$ cat src/rtl/fetch_pkg.sv
// Shared types and helpers for the instruction-fetch stage.
package fetch_pkg;

    localparam int PC_W = 32;
    localparam logic [PC_W-1:0] NOP_INSTR_DEFAULT = 32'h0000_0000;

    typedef enum logic [1:0] {
        FETCH = 2'd0,
        HOLD  = 2'd1,
        DROP  = 2'd2
    } fetch_state_t;

    // PC arithmetic wraps modulo 2^32.
    function automatic logic [PC_W-1:0] pc_plus4(input logic [PC_W-1:0] pc);
        return pc + 32'd4;
    endfunction

    function automatic logic [PC_W-1:0] word_align(input logic [PC_W-1:0] pc);
        return {pc[PC_W-1:2], 2'b00};
    endfunction

endpackage

$ cat src/rtl/if_id_reg.sv
// IF/ID pipeline register: bubble wins over load, otherwise the contents hold.
module if_id_reg
    import fetch_pkg::*;
#(
    parameter logic [PC_W-1:0] NOP_INSTR = NOP_INSTR_DEFAULT
) (
    input  logic            clk_i,
    input  logic            rst_n,
    input  logic            load,
    input  logic            bubble,
    input  logic [PC_W-1:0] load_pc4,
    input  logic [PC_W-1:0] load_instr,
    output logic [PC_W-1:0] pc4,
    output logic [PC_W-1:0] instr,
    output logic            valid
);

    always_ff @(posedge clk_i or negedge rst_n) begin
        if (!rst_n) begin
            pc4   <= '0;
            instr <= NOP_INSTR;
            valid <= 1'b0;
        end else if (bubble) begin
            pc4   <= '0;
            instr <= NOP_INSTR;
            valid <= 1'b0;
        end else if (load) begin
            pc4   <= load_pc4;
            instr <= load_instr;
            valid <= 1'b1;
        end
    end

endmodule

$ cat src/rtl/fetch_stage.sv
// Instruction-fetch stage: PC, imem handshake, one-entry fetch buffer and IF/ID.
module fetch_stage
    import fetch_pkg::*;
#(
    parameter logic [PC_W-1:0] RESET_PC  = 32'h0000_0000,
    parameter logic [PC_W-1:0] NOP_INSTR = NOP_INSTR_DEFAULT
) (
    input  logic            clk_i,
    input  logic            rst_n,
    input  logic            pc_write_i,
    input  logic            ii_write_i,
    input  logic            branch_taken_i,
    input  logic [PC_W-1:0] branch_target_i,
    output logic            imem_req_o,
    output logic [PC_W-1:0] imem_addr_o,
    input  logic            imem_ready_i,
    input  logic [PC_W-1:0] imem_rdata_i,
    output logic [PC_W-1:0] pc_o,
    output logic [PC_W-1:0] ii_pc4_o,
    output logic [PC_W-1:0] ii_instr_o,
    output logic            ii_valid_o
);

    localparam logic [PC_W-1:0] RESET_PC_AL = {RESET_PC[PC_W-1:2], 2'b00};

    fetch_state_t    state;
    logic [PC_W-1:0] pc_r;
    logic [PC_W-1:0] addr_r;
    logic            req_r;
    logic [PC_W-1:0] buf_pc;
    logic [PC_W-1:0] buf_instr;

    logic            adv;
    logic [PC_W-1:0] target;
    logic            ii_load;
    logic            ii_bubble;
    logic [PC_W-1:0] ld_pc4;
    logic [PC_W-1:0] ld_instr;

    // A mismatched PCWrite/IIWrite pair behaves like a full stall.
    assign adv    = pc_write_i & ii_write_i;
    assign target = word_align(branch_target_i);

    assign imem_req_o  = req_r;
    assign imem_addr_o = addr_r;
    assign pc_o        = pc_r;

    always_comb begin
        ii_load   = 1'b0;
        ii_bubble = 1'b0;
        ld_pc4    = pc_plus4(addr_r);
        ld_instr  = imem_rdata_i;
        if (branch_taken_i) begin
            ii_bubble = 1'b1;
        end else begin
            unique case (state)
                FETCH: begin
                    if (req_r) begin
                        if (imem_ready_i && adv) begin
                            ii_load = 1'b1;
                        end else if (!imem_ready_i && ii_write_i) begin
                            ii_bubble = 1'b1;
                        end
                    end
                end
                HOLD: begin
                    if (adv) begin
                        ii_load  = 1'b1;
                        ld_pc4   = pc_plus4(buf_pc);
                        ld_instr = buf_instr;
                    end
                end
                DROP: begin
                    if (ii_write_i) begin
                        ii_bubble = 1'b1;
                    end
                end
                default: begin
                end
            endcase
        end
    end

    // req_r stays low for the first cycle after reset release so that a
    // stale ready during reset exit is never mistaken for a completed fetch.
    // In DROP, addr_r keeps the outstanding address while pc_r holds the
    // redirect target.
    always_ff @(posedge clk_i or negedge rst_n) begin
        if (!rst_n) begin
            state     <= FETCH;
            pc_r      <= RESET_PC_AL;
            addr_r    <= RESET_PC_AL;
            req_r     <= 1'b0;
            buf_pc    <= '0;
            buf_instr <= NOP_INSTR;
        end else if (branch_taken_i) begin
            pc_r <= target;
            if (state == DROP || (state == FETCH && req_r && !imem_ready_i)) begin
                state <= DROP;
                req_r <= 1'b1;
            end else begin
                state  <= FETCH;
                addr_r <= target;
                req_r  <= 1'b1;
            end
        end else begin
            unique case (state)
                FETCH: begin
                    if (!req_r) begin
                        req_r <= 1'b1;
                    end else if (imem_ready_i) begin
                        if (adv) begin
                            pc_r   <= pc_plus4(addr_r);
                            addr_r <= pc_plus4(addr_r);
                        end else begin
                            buf_pc    <= addr_r;
                            buf_instr <= imem_rdata_i;
                            state     <= HOLD;
                            req_r     <= 1'b0;
                        end
                    end
                end
                HOLD: begin
                    if (adv) begin
                        pc_r   <= pc_plus4(buf_pc);
                        addr_r <= pc_plus4(buf_pc);
                        state  <= FETCH;
                        req_r  <= 1'b1;
                    end
                end
                DROP: begin
                    if (imem_ready_i) begin
                        addr_r <= pc_r;
                        state  <= FETCH;
                    end
                end
                default: begin
                    state <= FETCH;
                    req_r <= 1'b1;
                end
            endcase
        end
    end

    if_id_reg #(
        .NOP_INSTR(NOP_INSTR)
    ) u_if_id (
        .clk_i      (clk_i),
        .rst_n      (rst_n),
        .load       (ii_load),
        .bubble     (ii_bubble),
        .load_pc4   (ld_pc4),
        .load_instr (ld_instr),
        .pc4        (ii_pc4_o),
        .instr      (ii_instr_o),
        .valid      (ii_valid_o)
    );

endmodule

$ cat config.mk
export PLATFORM = ihp-sg13g2
export DESIGN_NAME = fetch_stage
export DESIGN_NICKNAME = d
export VERILOG_FILES = /design/src/rtl/fetch_pkg.sv /design/src/rtl/if_id_reg.sv /design/src/rtl/fetch_stage.sv
export SDC_FILE = /design/constraint.sdc
export NUM_CORES = 1
export LEC_CHECK = 0
export BUFFER_PORTS_ARGS = -buffer_cell sg13g2_buf_2
export CORE_AREA = 20 20 239 242
export DETAILED_ROUTE_END_ITERATION = 7
export DIE_AREA = 0 0 259 262
export PLACE_DENSITY = 0.62
export SLEW_MARGIN = 10
export SYNTH_ARGS = -nofsm -noshare
export SYNTH_HDL_FRONTEND = slang
export SYNTH_HIERARCHICAL = 1
export SYNTH_SLANG_ARGS = --single-unit
$ cat constraint.sdc
create_clock -name clk_i -period 2.49 [get_ports clk_i]
set_input_delay 0.3735 -clock clk_i [delete_from_list [all_inputs] [get_ports clk_i]]
set_output_delay 0.3735 -clock clk_i [all_outputs]
set_load 0.01 [all_outputs]
==> run summary, run 1 <==
After detailed routing, the average wire length per cell comes to 34.1 µm. The area growth from synthesis to layout is 14.6%. Port buffering added 197 buffers. A synthesized cell averages 17.1 µm². For the cell area after synthesis, the log shows 21,300 µm².

The logs give 0.510 for the post-route core utilization and 0.0109 ns for the largest clock skew in the final design. The critical path launch point was buf_pc[2]. The logs give 0.445 for the effective utilization at floorplan and 58 for the row count. Once the clock tree was built, the resizer swapped 0 gates to a different size. The critical path in this run is classified as register to register. The DRC violation total after the first TritonRoute iteration was 512; the required time at the worst-slack endpoint was 2.74 ns. The count of state elements after synthesis was 196; the worst-margin pin slew was 0.738 ns. The logs give 0 for the number of antenna violations at the first check in global routing and 2210 µm for the Metal4 wirelength from detailed routing. The maximum root-to-sink buffer count was 3; the total core area was 47,900 µm². The number of levels in the clock H-tree was 5; the detailed-route wire length was 52,600 µm. The maximum number of pins on one net before global-route repair came out at 17.

Before CTS, the worst setup slack after placement is 0.395 ns. TritonCTS built the clock tree. The leading register cell type out of synthesis was sg13g2_dfrbpq_1. The flow ran to the end, but the final reports show violations. The detail route stage leaves a number of antenna-violating nets equal to 0.

The logs give 0 ns for the total negative setup slack and 0 for the max-capacitance violation count. Derived from the worst setup path, the maximum achievable clock frequency is 0.506 GHz. The worst setup path is captured at a register.

Total design power: 10.9 mW. The tools report the origin of the worst min-delay path as branch_target_i[13]. The clock root buffer master was sg13g2_buf_8. The number of hold buffers added after CTS was 0; the number of sinks handled by clock tree synthesis was 196.

The tools report the final hold violation count as 0. After legalization and detailed placement, the total HPWL measured 42,100 µm. The smallest clock period supported by the final layout is computed as 1.98 ns.

The total clock buffers created by CTS came out at 49. In this run the worst path has a maximum fanout of 8. The startpoint kind of the worst setup timing path is a register. The final reports fail on max-fanout violations. Power density over cell area: 446 nW/µm².

The share of the yosys chip area belonging to registers was 0.451; the yosys synthesis warning count was 4. Data arrives at the worst endpoint at 2.23 ns. For this run, the detailed router's first-pass iteration total came to 5. For the worst-case headroom to the max-slew limit, the log shows 0.706. The width of the chip works out to 259 µm. The run gives 200 as the number of top-level design ports. The worst-case IR drop observed on VDD is 9790 µV.

The cell count after synthesis came out at 1,243. The floorplan step defined a die boundary enclosing 67,900 µm². The max-fanout violation count was 1. For this block, wires on Metal2 add up to 24,200 µm. Counting every net in the synthesized netlist gives 1,313.

In the detailed route, the total length drawn on Metal3 is 26,100 µm. In this run the worst hold path is classified as input port to register. After clock tree synthesis, the setup repair step added 0 buffers.

Final hold analysis gives a worst-case slack of 0.189 ns. The net count of the finished layout is 1,607. The setup slack after layout was 0.514 ns; the vias after detailed routing was 10,100. Across all register-to-register paths, the minimum setup slack is 0.51 ns. After detailed routing, the number of remaining DRC violations is 0. The number of pins with negative max-slew slack in the final report is 0, and the global route total overflow is 0. The run gives 1610 nW as the total leakage power. The final weighted congestion in routability-driven placement was 0.529; the clock transition time at the flip-flop clock pins of the worst setup and hold paths was 0.03 ns.

The overall routing resource usage is 0.100. The post-route fraction of the period consumed by the critical path works out to 0.794. The count of cell types in the netlist came out at 37.

In this run the top signal layer used is Metal5. Setup violations remaining at the end of the flow were counted as 0. The share of final-layout standard cells stronger than drive strength 1 works out to 0.208.

Setup repair after global routing left no endpoint under its margin. The first global-routing pass estimated 77,500 µm of wire. The startpoint of the lowest-slack register-to-register path was buf_pc[2]. The number of antenna diodes in the final layout is 0. Using the TritonRoute via totals, the vias-per-cell ratio works out to 6.57.

The flow inserted 0 tap cells. The run gives 10,600 as the via count of the first global-routing pass. At the later pin of the worst-skew pair, clock insertion delay measures 0.38 ns.

Y dimension of the die: 262 µm.
metal layers:
layer,global-route usage,up-vias
Metal1,-,5076
Metal2,0.224,4758
Metal3,0.179,274
Metal4,0.00240,8
Metal5,0,-
Yosys cell counts (9+ instances only):
cell,n,share of area
sg13g2_inv_1,26,0.0066
sg13g2_buf_2,28,0.012
sg13g2_nor2_1,52,0.018
sg13g2_nor3_1,20,0.0085
sg13g2_a21oi_2,46,0.031
sg13g2_and4_1,9,0.0061
sg13g2_and2_1,35,0.015
sg13g2_dfrbpq_1,196,0.45
sg13g2_nand3_1,24,0.010
sg13g2_buf_1,65,0.022
sg13g2_nand2_1,138,0.047
sg13g2_buf_8,14,0.016
sg13g2_buf_4,11,0.0075
sg13g2_xor2_1,19,0.013
sg13g2_o21ai_1,73,0.031
sg13g2_xnor2_1,43,0.029
sg13g2_nor4_1,11,0.0056
sg13g2_mux2_1,126,0.11
sg13g2_a22oi_1,34,0.017
sg13g2_nand2b_1,82,0.035
sg13g2_a21oi_1,75,0.032
sg13g2_nor2b_1,10,0.0043
sg13g2_nand4_1,35,0.018
sg13g2_a221oi_1,27,0.018
worst paths after layout:
path,to,depth (start not counted)
setup / recovery,u_if_id/pc4[21],9
hold / removal,pc_o[13],3
setup reg to reg,u_if_id/pc4[21],9
hold reg to reg,u_if_id/valid,2
max in group asynchronous,pc_o[3],4
min in group asynchronous,u_if_id/pc4[13],1
power by group:
group / internal, mW / total [mW] / switching, mW
combinational: 0.975 / 2.23 / 1.26
clock: 1.91 / 2.92 / 1.01
sequential: 5.19 / 5.72 / 0.536
total: 8.08 / 10.9 / 2.80
cells in the final DEF (no fill, tap or decap), drive strengths merged:
cell    synthesis  layout
mux2          127     127
a22oi          34      34
nor2           53      53
and3            6       6
nor3           22      22
nor4           14      14
or2             3       3
nand3b          4       4
and2           35      35
dfrbpq        196     196
a21o            7       7
o21ai          73      73
xnor2          43      43
nand2b         82      82
nand4          35      35
a221oi         27      27
or4             2       2
nand3          24      24
inv            27      31
or3             6       6
nand2         139     139
a21oi         121     121
nor2b          10      10
buf           125     417
and4            9       9
xor2           19      19
stage by stage:
stage | std cells | area (µm²)
6_report | 1539 | 24400
5_1_grt | 1539 | 24400
4_1_cts | 1539 | 24400
3_5_place_dp | 1486 | 22900
3_3_place_gp | 1486 | 22900
2_1_floorplan | 1243 | 21300
area by class of cell:
cell class / count / area [µm²]
multi-input combinational: 895 / 10000
clock inverter: 4 / 21.8
clock buffer: 49 / 1500
inverter: 27 / 152
timing repair buffer: 368 / 3110
sequential: 196 / 9600
fill: 2774 / 23500
worst max-delay path, stage by stage, from the launching register on:
cell and delay (ns):
sg13g2_dfrbpq_1 0.21, sg13g2_buf_1 0.17, sg13g2_nand4_1 0.32, sg13g2_nor4_2 0.40, sg13g2_nand4_1 0.30, sg13g2_xnor2_1 0.13, sg13g2_nor2_1 0.05, sg13g2_a21oi_1 0.12
sg13g2_nand2_1 0.10, sg13g2_a21oi_2 0.07
flip-flops by register name, summed over array words and instances (netlist names):
signal         cells
u_if_id/pc4       32
u_if_id/instr     32
u_if_id/valid      1
buf_instr         32
imem_req_o         1
imem_addr_o       32
state              2
pc_o              32
buf_pc            32
cells by family (layout without fill, tap and decap cells):
kind of cell | after synthesis | count (layout) | synth area share
simple gates | 444 | 444 | 0.185
compound gates | 262 | 262 | 0.134
flops | 196 | 196 | 0.451
buf+inv | 152 | 448 | 0.0792
mux | 127 | 127 | 0.108
xor+xnor | 62 | 62 | 0.0423
Power figures use the tool's default switching activity.
==> run 2: changes to the inputs <==
Clock period 2.49 ns to 1.9 ns, I/O delays scaled along.
==> run summary, run 2 (synthesis results as in run 1) <==
The critical-path maximum fanout was 6; the area of the multi-input gates was 10,000 µm². Number of antenna violations at the first check in global routing: 0. The run gives 1 as the max-fanout violation count. For this design, the CTS-stage hold fixing added 0 buffers. After clock tree synthesis, the setup repair step added 0 buffers. The checks that failed: max-fanout violations.

The first global-routing pass estimated 78,800 µm of wire. The flow ran to the end, but the final reports show violations. The tools report the number of pins with negative max-slew slack in the final report as 0. The kind of path behind the tightest hold check was input port to register.

The logs give 0.38 ns for the clock latency at the later pin of the worst-skew pair and 2,788 for the number of fillers in the final layout. The run gives 14.4 mW as the total design power. Clock root buffer master: sg13g2_buf_8. The post-route fraction of the period consumed by the critical path is 0.921, and the global route total overflow is 0. No sink is reached through more buffers than the 3 on the longest clock path.

The total area inside the core boundary comes to 47,900 µm². Maximum number of pins on one net before global-route repair: 17. The storage element area was 9600 µm²; the minimum clock period was 1.75 ns. Dividing the detail-routed wire length by the instance count gives 33.7 µm.

The share of final-layout standard cells stronger than drive strength 1 came out at 0.216. Class of the most critical setup path: register to register. Adding up every negative setup slack in the final design gives 0 ns. The width of the chip works out to 259 µm. The vias after detailed routing was 10,200.

The run gives 0.445 as the effective utilization at floorplan. The startpoint kind of the worst setup timing path was a register. The tools report the worst-case headroom to the max-slew limit as 0.829. The run gives 23,300 µm² as the placed standard-cell area. Routability-driven placement finished with a final weighted congestion of 0.533.

Summed over all cells, the static leakage comes to 1570 nW. The logs give 1,657 for the net count of the finished layout and 2.00 ns for the endpoint arrival time on the critical path. The power density over cell area is 577 nW/µm². Summed over all nets, the switching power comes to 3.70 mW. The max-capacitance violation count is 0, and the proportion of power drawn by flip-flops and latches is 0.515.

The logs give 0 for the number of routed nets with antenna violations and 0.572 GHz for the fmax. After detailed routing, the number of vias per cell comes to 6.43. Measured along the y axis, the die boundary spans 262 µm. Internal power comes to 10.6 mW. The number of antenna diodes in the final layout is 0.

Buffers inserted during clock tree synthesis total 49. For the via count of the first global-routing pass, the log shows 10,800. The logic gate share of total power was 0.219; the overall routing resource usage was 0.102. Setup violations remaining at the end of the flow were counted as 0.

For this run, the detailed router's first-pass iteration total came to 5. The worst setup path is captured at a register. TritonCTS built the clock tree. After clock tree synthesis, the clock-pin slew on the worst setup and hold paths is 0.03 ns. Once layout is done, the placed cells without fillers occupy 24,900 µm². The row count is 58, and the total DRC errors in the routed layout is 0. For the final hold violation count, the log shows 0.

Setup repair after global routing left no endpoint under its margin. Across the placement rows, the number of tap cells is 0. Input and output buffers added on the ports amount to 197. For the number of resized instances in the post-cts repair step, the log shows 0. The die covers 67,900 µm². The largest clock skew in the final design was 0.0138 ns; the switching part of the total was 0.258. Number of levels in the clock H-tree: 5. The top cell types in the final layout, fill and taps aside, are sg13g2_buf_2 (228), sg13g2_dfrbpq_1 (196), sg13g2_buf_1 (179).

At the pin with the least slew margin, the transition time is 0.429 ns. Leaving out fill and tap cells, the most frequent cell in the layout is sg13g2_buf_2. From synthesis to final layout, the design area changed by 16.7%. In this run the count of I/O pins placed on the die edge is 200.

IR analysis of the VDD net gives a maximum drop of 10,400 µV. The half-perimeter wire length of the detailed placement result came out at 43,000 µm. The tools report the relative contribution of the clock network to total power as 0.266.

The first routing iteration left 685 violations. Data on the critical path is required at its endpoint by 2.15 ns. The detailed-route wire length was 53,500 µm; the number of sinks handled by clock tree synthesis was 196.
run 2: routing by layer:
metal / routed length (µm) / track usage / vias up
Metal5: 5 / 0 / -
Metal4: 1980 / 0.00297 / 2
Metal3: 26400 / 0.181 / 286
Metal2: 25200 / 0.229 / 4743
Metal1: - / - / 5181
run 2: power by group through the flow:
stage	Clock (mW)	Combinational, mW	Sequential (mW)
final	3.82	3.14	7.39
after global routing	4.04	3.44	7.48
after CTS	3.86	3.14	7.38
after detailed placement	0	3.11	7.43
after global placement	0	3.09	7.40
after floorplan	0	2.25	7.24
run 2: final timing paths:
check	from	end	slack [ns]	depth (start not counted)
min in group asynchronous	rst_n	imem_addr_o[26]	0.19	1
worst max-delay path	buf_pc[12]	u_if_id/pc4[26]	0.15	7
max in group asynchronous	rst_n	imem_addr_o[12]	1.12	4
worst min-delay path	branch_target_i[13]	pc_o[13]	0.1	3
worst min register to register	u_if_id/valid	u_if_id/valid	0.30	2
worst max register to register	buf_pc[12]	u_if_id/pc4[26]	0.15	7
run 2: critical path, stage by stage, from the launching register on:
cell	delay [ns]
sg13g2_dfrbpq_1	0.25
sg13g2_and4_1	0.22
sg13g2_nand4_1	0.31
sg13g2_nor4_1	0.24
sg13g2_xor2_1	0.31
sg13g2_mux2_1	0.18
sg13g2_nand2_1	0.07
sg13g2_a21oi_2	0.06
run 2: layout make-up:
type                    count  share of cell area
multi-input cells         895               0.403
clock inverters             4            0.000876
flip-flops and latches    196               0.386
clock buffers              49              0.0605
inverters                  27             0.00613
repair buffers            418               0.144
run 2: stage by stage:
step           setup slack, ns  instances  hold slack [ns]   util
3_5_place_dp             0.183       1536            0.289  0.487
5_1_grt                0.00103       1589           0.0492  0.519
4_1_cts                  0.162       1589           0.0678  0.519
2_1_floorplan            0.374       1243            0.290      -
3_3_place_gp             0.208       1536            0.289  0.487
6_report                 0.151       1589           0.0993  0.519
==> run 3: changes to the inputs <==
==> constraint.sdc (replaced) <==
create_clock -name clk_i -period 1.9 [get_ports clk_i]
set_input_delay 0.38 -clock clk_i [delete_from_list [all_inputs] [get_ports clk_i]]
set_output_delay 0.38 -clock clk_i [all_outputs]
set_load 0.01 [all_outputs]
==> run summary, run 3 (synthesis results as in run 1) <==
From left edge to right edge, the die measures 259 µm. The detailed router placed 10,200 vias in this run. The HPWL after detailed placement is 42,800 µm.

Derived from the worst setup path, the maximum achievable clock frequency is 0.569 GHz. The number of routed nets with antenna violations was 0; the worst hold slack was 0.184 ns. The area of the die was 67,900 µm²; the total of endpoints with negative setup slack in the final report was 0. The total of buffers placed on input and output ports came out at 197. The total design power is 14.4 mW, and the switching part of the total is 0.259. The worst setup path is captured at a register.

Leaving out fill and tap cells, the most frequent cell in the layout is sg13g2_buf_2. The logic gate share of total power came out at 0.216. STA puts the critical path data required time at 2.16 ns.

The worst setup path is of the register to register kind. The run gives 0.530 as the final weighted congestion in routability-driven placement. The startpoint kind of the worst setup timing path is a register. For the maximum number of pins on one net before global-route repair, the log shows 17.

Cell type of the slowest stage on the worst timing path: sg13g2_nor4_2. On the worst path, the slowest cell contributes a delay of 0.33 ns. Of all nets on the critical path, the largest fanout is 6. Walking the worst path, the cells encountered are nand4_1 -> buf_1 -> nor4_2 -> nand4_1 -> mux2_1 -> nor3_2 -> a21o_1. The kind of path behind the tightest hold check was input port to register.

The total clock buffers created by CTS was 49; the worst-case reg-to-reg path depth was 7. The share of final-layout standard cells stronger than drive strength 1 works out to 0.225. Summed over all layers, the routed wires come to 53,800 µm.

The post-route cell area came out at 24,900 µm². The tools report the proportion of power drawn by flip-flops and latches as 0.517. The final layout contains 1,649 nets. The logs give 10,600 for the via count of the first global-routing pass and 0.848 for the worst-case headroom to the max-slew limit. In the final layout, flip-flops and latches occupy 9600 µm². In this design, the critical path's most frequently occurring cell is sg13g2_nand4_1.

Number of pins with negative max-slew slack in the final report: 0. The flow ran to the end, but the final reports show violations. For the worst setup path, the data arrival time is 2.01 ns. The worst hold path was traced through 3 stages.

The run gives 200 as the number of top-level design ports. The number of sinks handled by clock tree synthesis is 196. The clock transition time at the flip-flop clock pins of the worst setup and hold paths came out at 0.03 ns. The startpoint identified for the worst register-to-register timing path is buf_pc[3].

The power density over cell area was 576 nW/µm²; the DRC violation total after the first TritonRoute iteration was 533. Number of fillers in the final layout: 2,721. Summed over all layers, the global routing overflow is 0. Post-CTS timing repair inserted 0 buffers for setup. The setup slack on the worst flop-to-flop path is 0.14 ns. In the layout the commonest cells are sg13g2_buf_2 (229), sg13g2_dfrbpq_1 (196), sg13g2_buf_1 (158). The tools report the origin of the worst min-delay path as branch_target_i[13]. The tools report the internal power as 10.6 mW. TritonCTS built the clock tree. The well-tap cell count is 0. The logs give 58 for the row count and 17,700 µV for the peak supply drop. The total DRC errors in the routed layout came out at 0.

Setup repair after global routing left no endpoint under its margin. Measured along the y axis, the die boundary spans 262 µm. After clock tree synthesis, the flow added hold-fix buffers numbering 0. The run gives 0.521 as the post-route core utilization.

The final reports fail on max-fanout violations. After floorplanning, the core was sized to cover 47,900 µm². The max-fanout violation count was 1; the number of diodes added for antenna fixing was 0.

The clock passes through at most 3 buffers. The relative contribution of the clock network to total power was 0.266. Placed standard-cell area: 23,400 µm².

In this run the static leakage power is 1590 nW. The smallest clock period supported by the final layout is computed as 1.76 ns. The post-route fraction of the period consumed by the critical path was 0.925.

The overall routing resource usage is 0.103. Dividing the detail-routed wire length by the instance count gives 34.1 µm. The first detailed-routing pass took 5 iterations. The run gives 79,300 µm as the wire length of the first global-routing pass. In this run, post-CTS repair resized a total of 0 instances. The multi-input combinational cells in the finished layout cover a total of 10,000 µm². The tools report the final hold violation count as 0. For the pin with the worst max-slew slack, the measured transition is 0.380 ns. Clock skew on the completed layout was measured at 0.0169 ns.

The later pin in the worst-skew pair is clocked with a latency of 0.38 ns. The worst register-to-register path ends at imem_addr_o[21]. The area growth from synthesis to layout is 17.1%.

Number of antenna violations at the first check in global routing: 0. The tools report the clock root buffer master as sg13g2_buf_8. For this design the total switching power over the nets is 3.72 mW. After routing, the total negative slack on setup checks comes to 0 ns. The routed via count divided by cell count is 6.47. The max-capacitance violation count was 0; the number of levels in the clock H-tree was 5. Hold path endpoint: pc_o[13]. For the effective utilization at floorplan, the log shows 0.445.
-- run 3: worst max path at each step --
stage | slack (ns) | cells past startpoint | from | endpoint
after floorplan | 0.28 | 10 | pc_write_i | u_if_id/pc4[22]
after global placement | 0.16 | 9 | branch_taken_i | imem_addr_o[22]
after detailed placement | 0.13 | 8 | imem_addr_o[2] | u_if_id/pc4[30]
after CTS | 0.12 | 8 | imem_addr_o[2] | u_if_id/pc4[30]
after global routing | 0.01 | 8 | imem_addr_o[2] | u_if_id/pc4[30]
final | 0.14 | 7 | buf_pc[3] | imem_addr_o[21]
-- run 3: area by class of cell --
class                   instances  area share
repair buffers                410       0.147
clock inverters                 4    0.000873
inverters                      27     0.00611
flip-flops and latches        196       0.385
clock buffers                  49      0.0603
multi-input cells             895       0.401
-- run 3: metal layers --
metal	part of all wire	track usage	up-vias	wire length [µm]
Metal1	-	-	5154	-
Metal2	0.48	0.236	4775	25800
Metal3	0.48	0.180	300	26100
Metal4	0.035	0.00145	7	1910
Metal5	0.0012	0	-	65
-- run 3: stage by stage --
step	worst slack, ns	cells
finish	0.142	1581
CTS	0.117	1581
global route	0.0124	1581
global placement	0.159	1528
floorplan	0.279	1243
detailed placement	0.132	1528
-- run 3: critical path, delay by kind of cell (launching register included) --
family,cells,cell delay [ns]
flops,1,0.25
mux,1,0.23
compound gates,1,0.13
buf+inv,1,0.17
simple gates,4,0.86
-- run 3: power groups by stage --
| stage | clock (mW) | sequential (mW) | combinational (mW) |
|---|---|---|---|
| after floorplan | 0 | 7.24 | 2.25 |
| after global placement | 0 | 7.44 | 3.05 |
| after detailed placement | 0 | 7.46 | 3.07 |
| after CTS | 3.86 | 7.42 | 3.10 |
| after global routing | 4.04 | 7.52 | 3.39 |
| final | 3.83 | 7.44 | 3.11 |
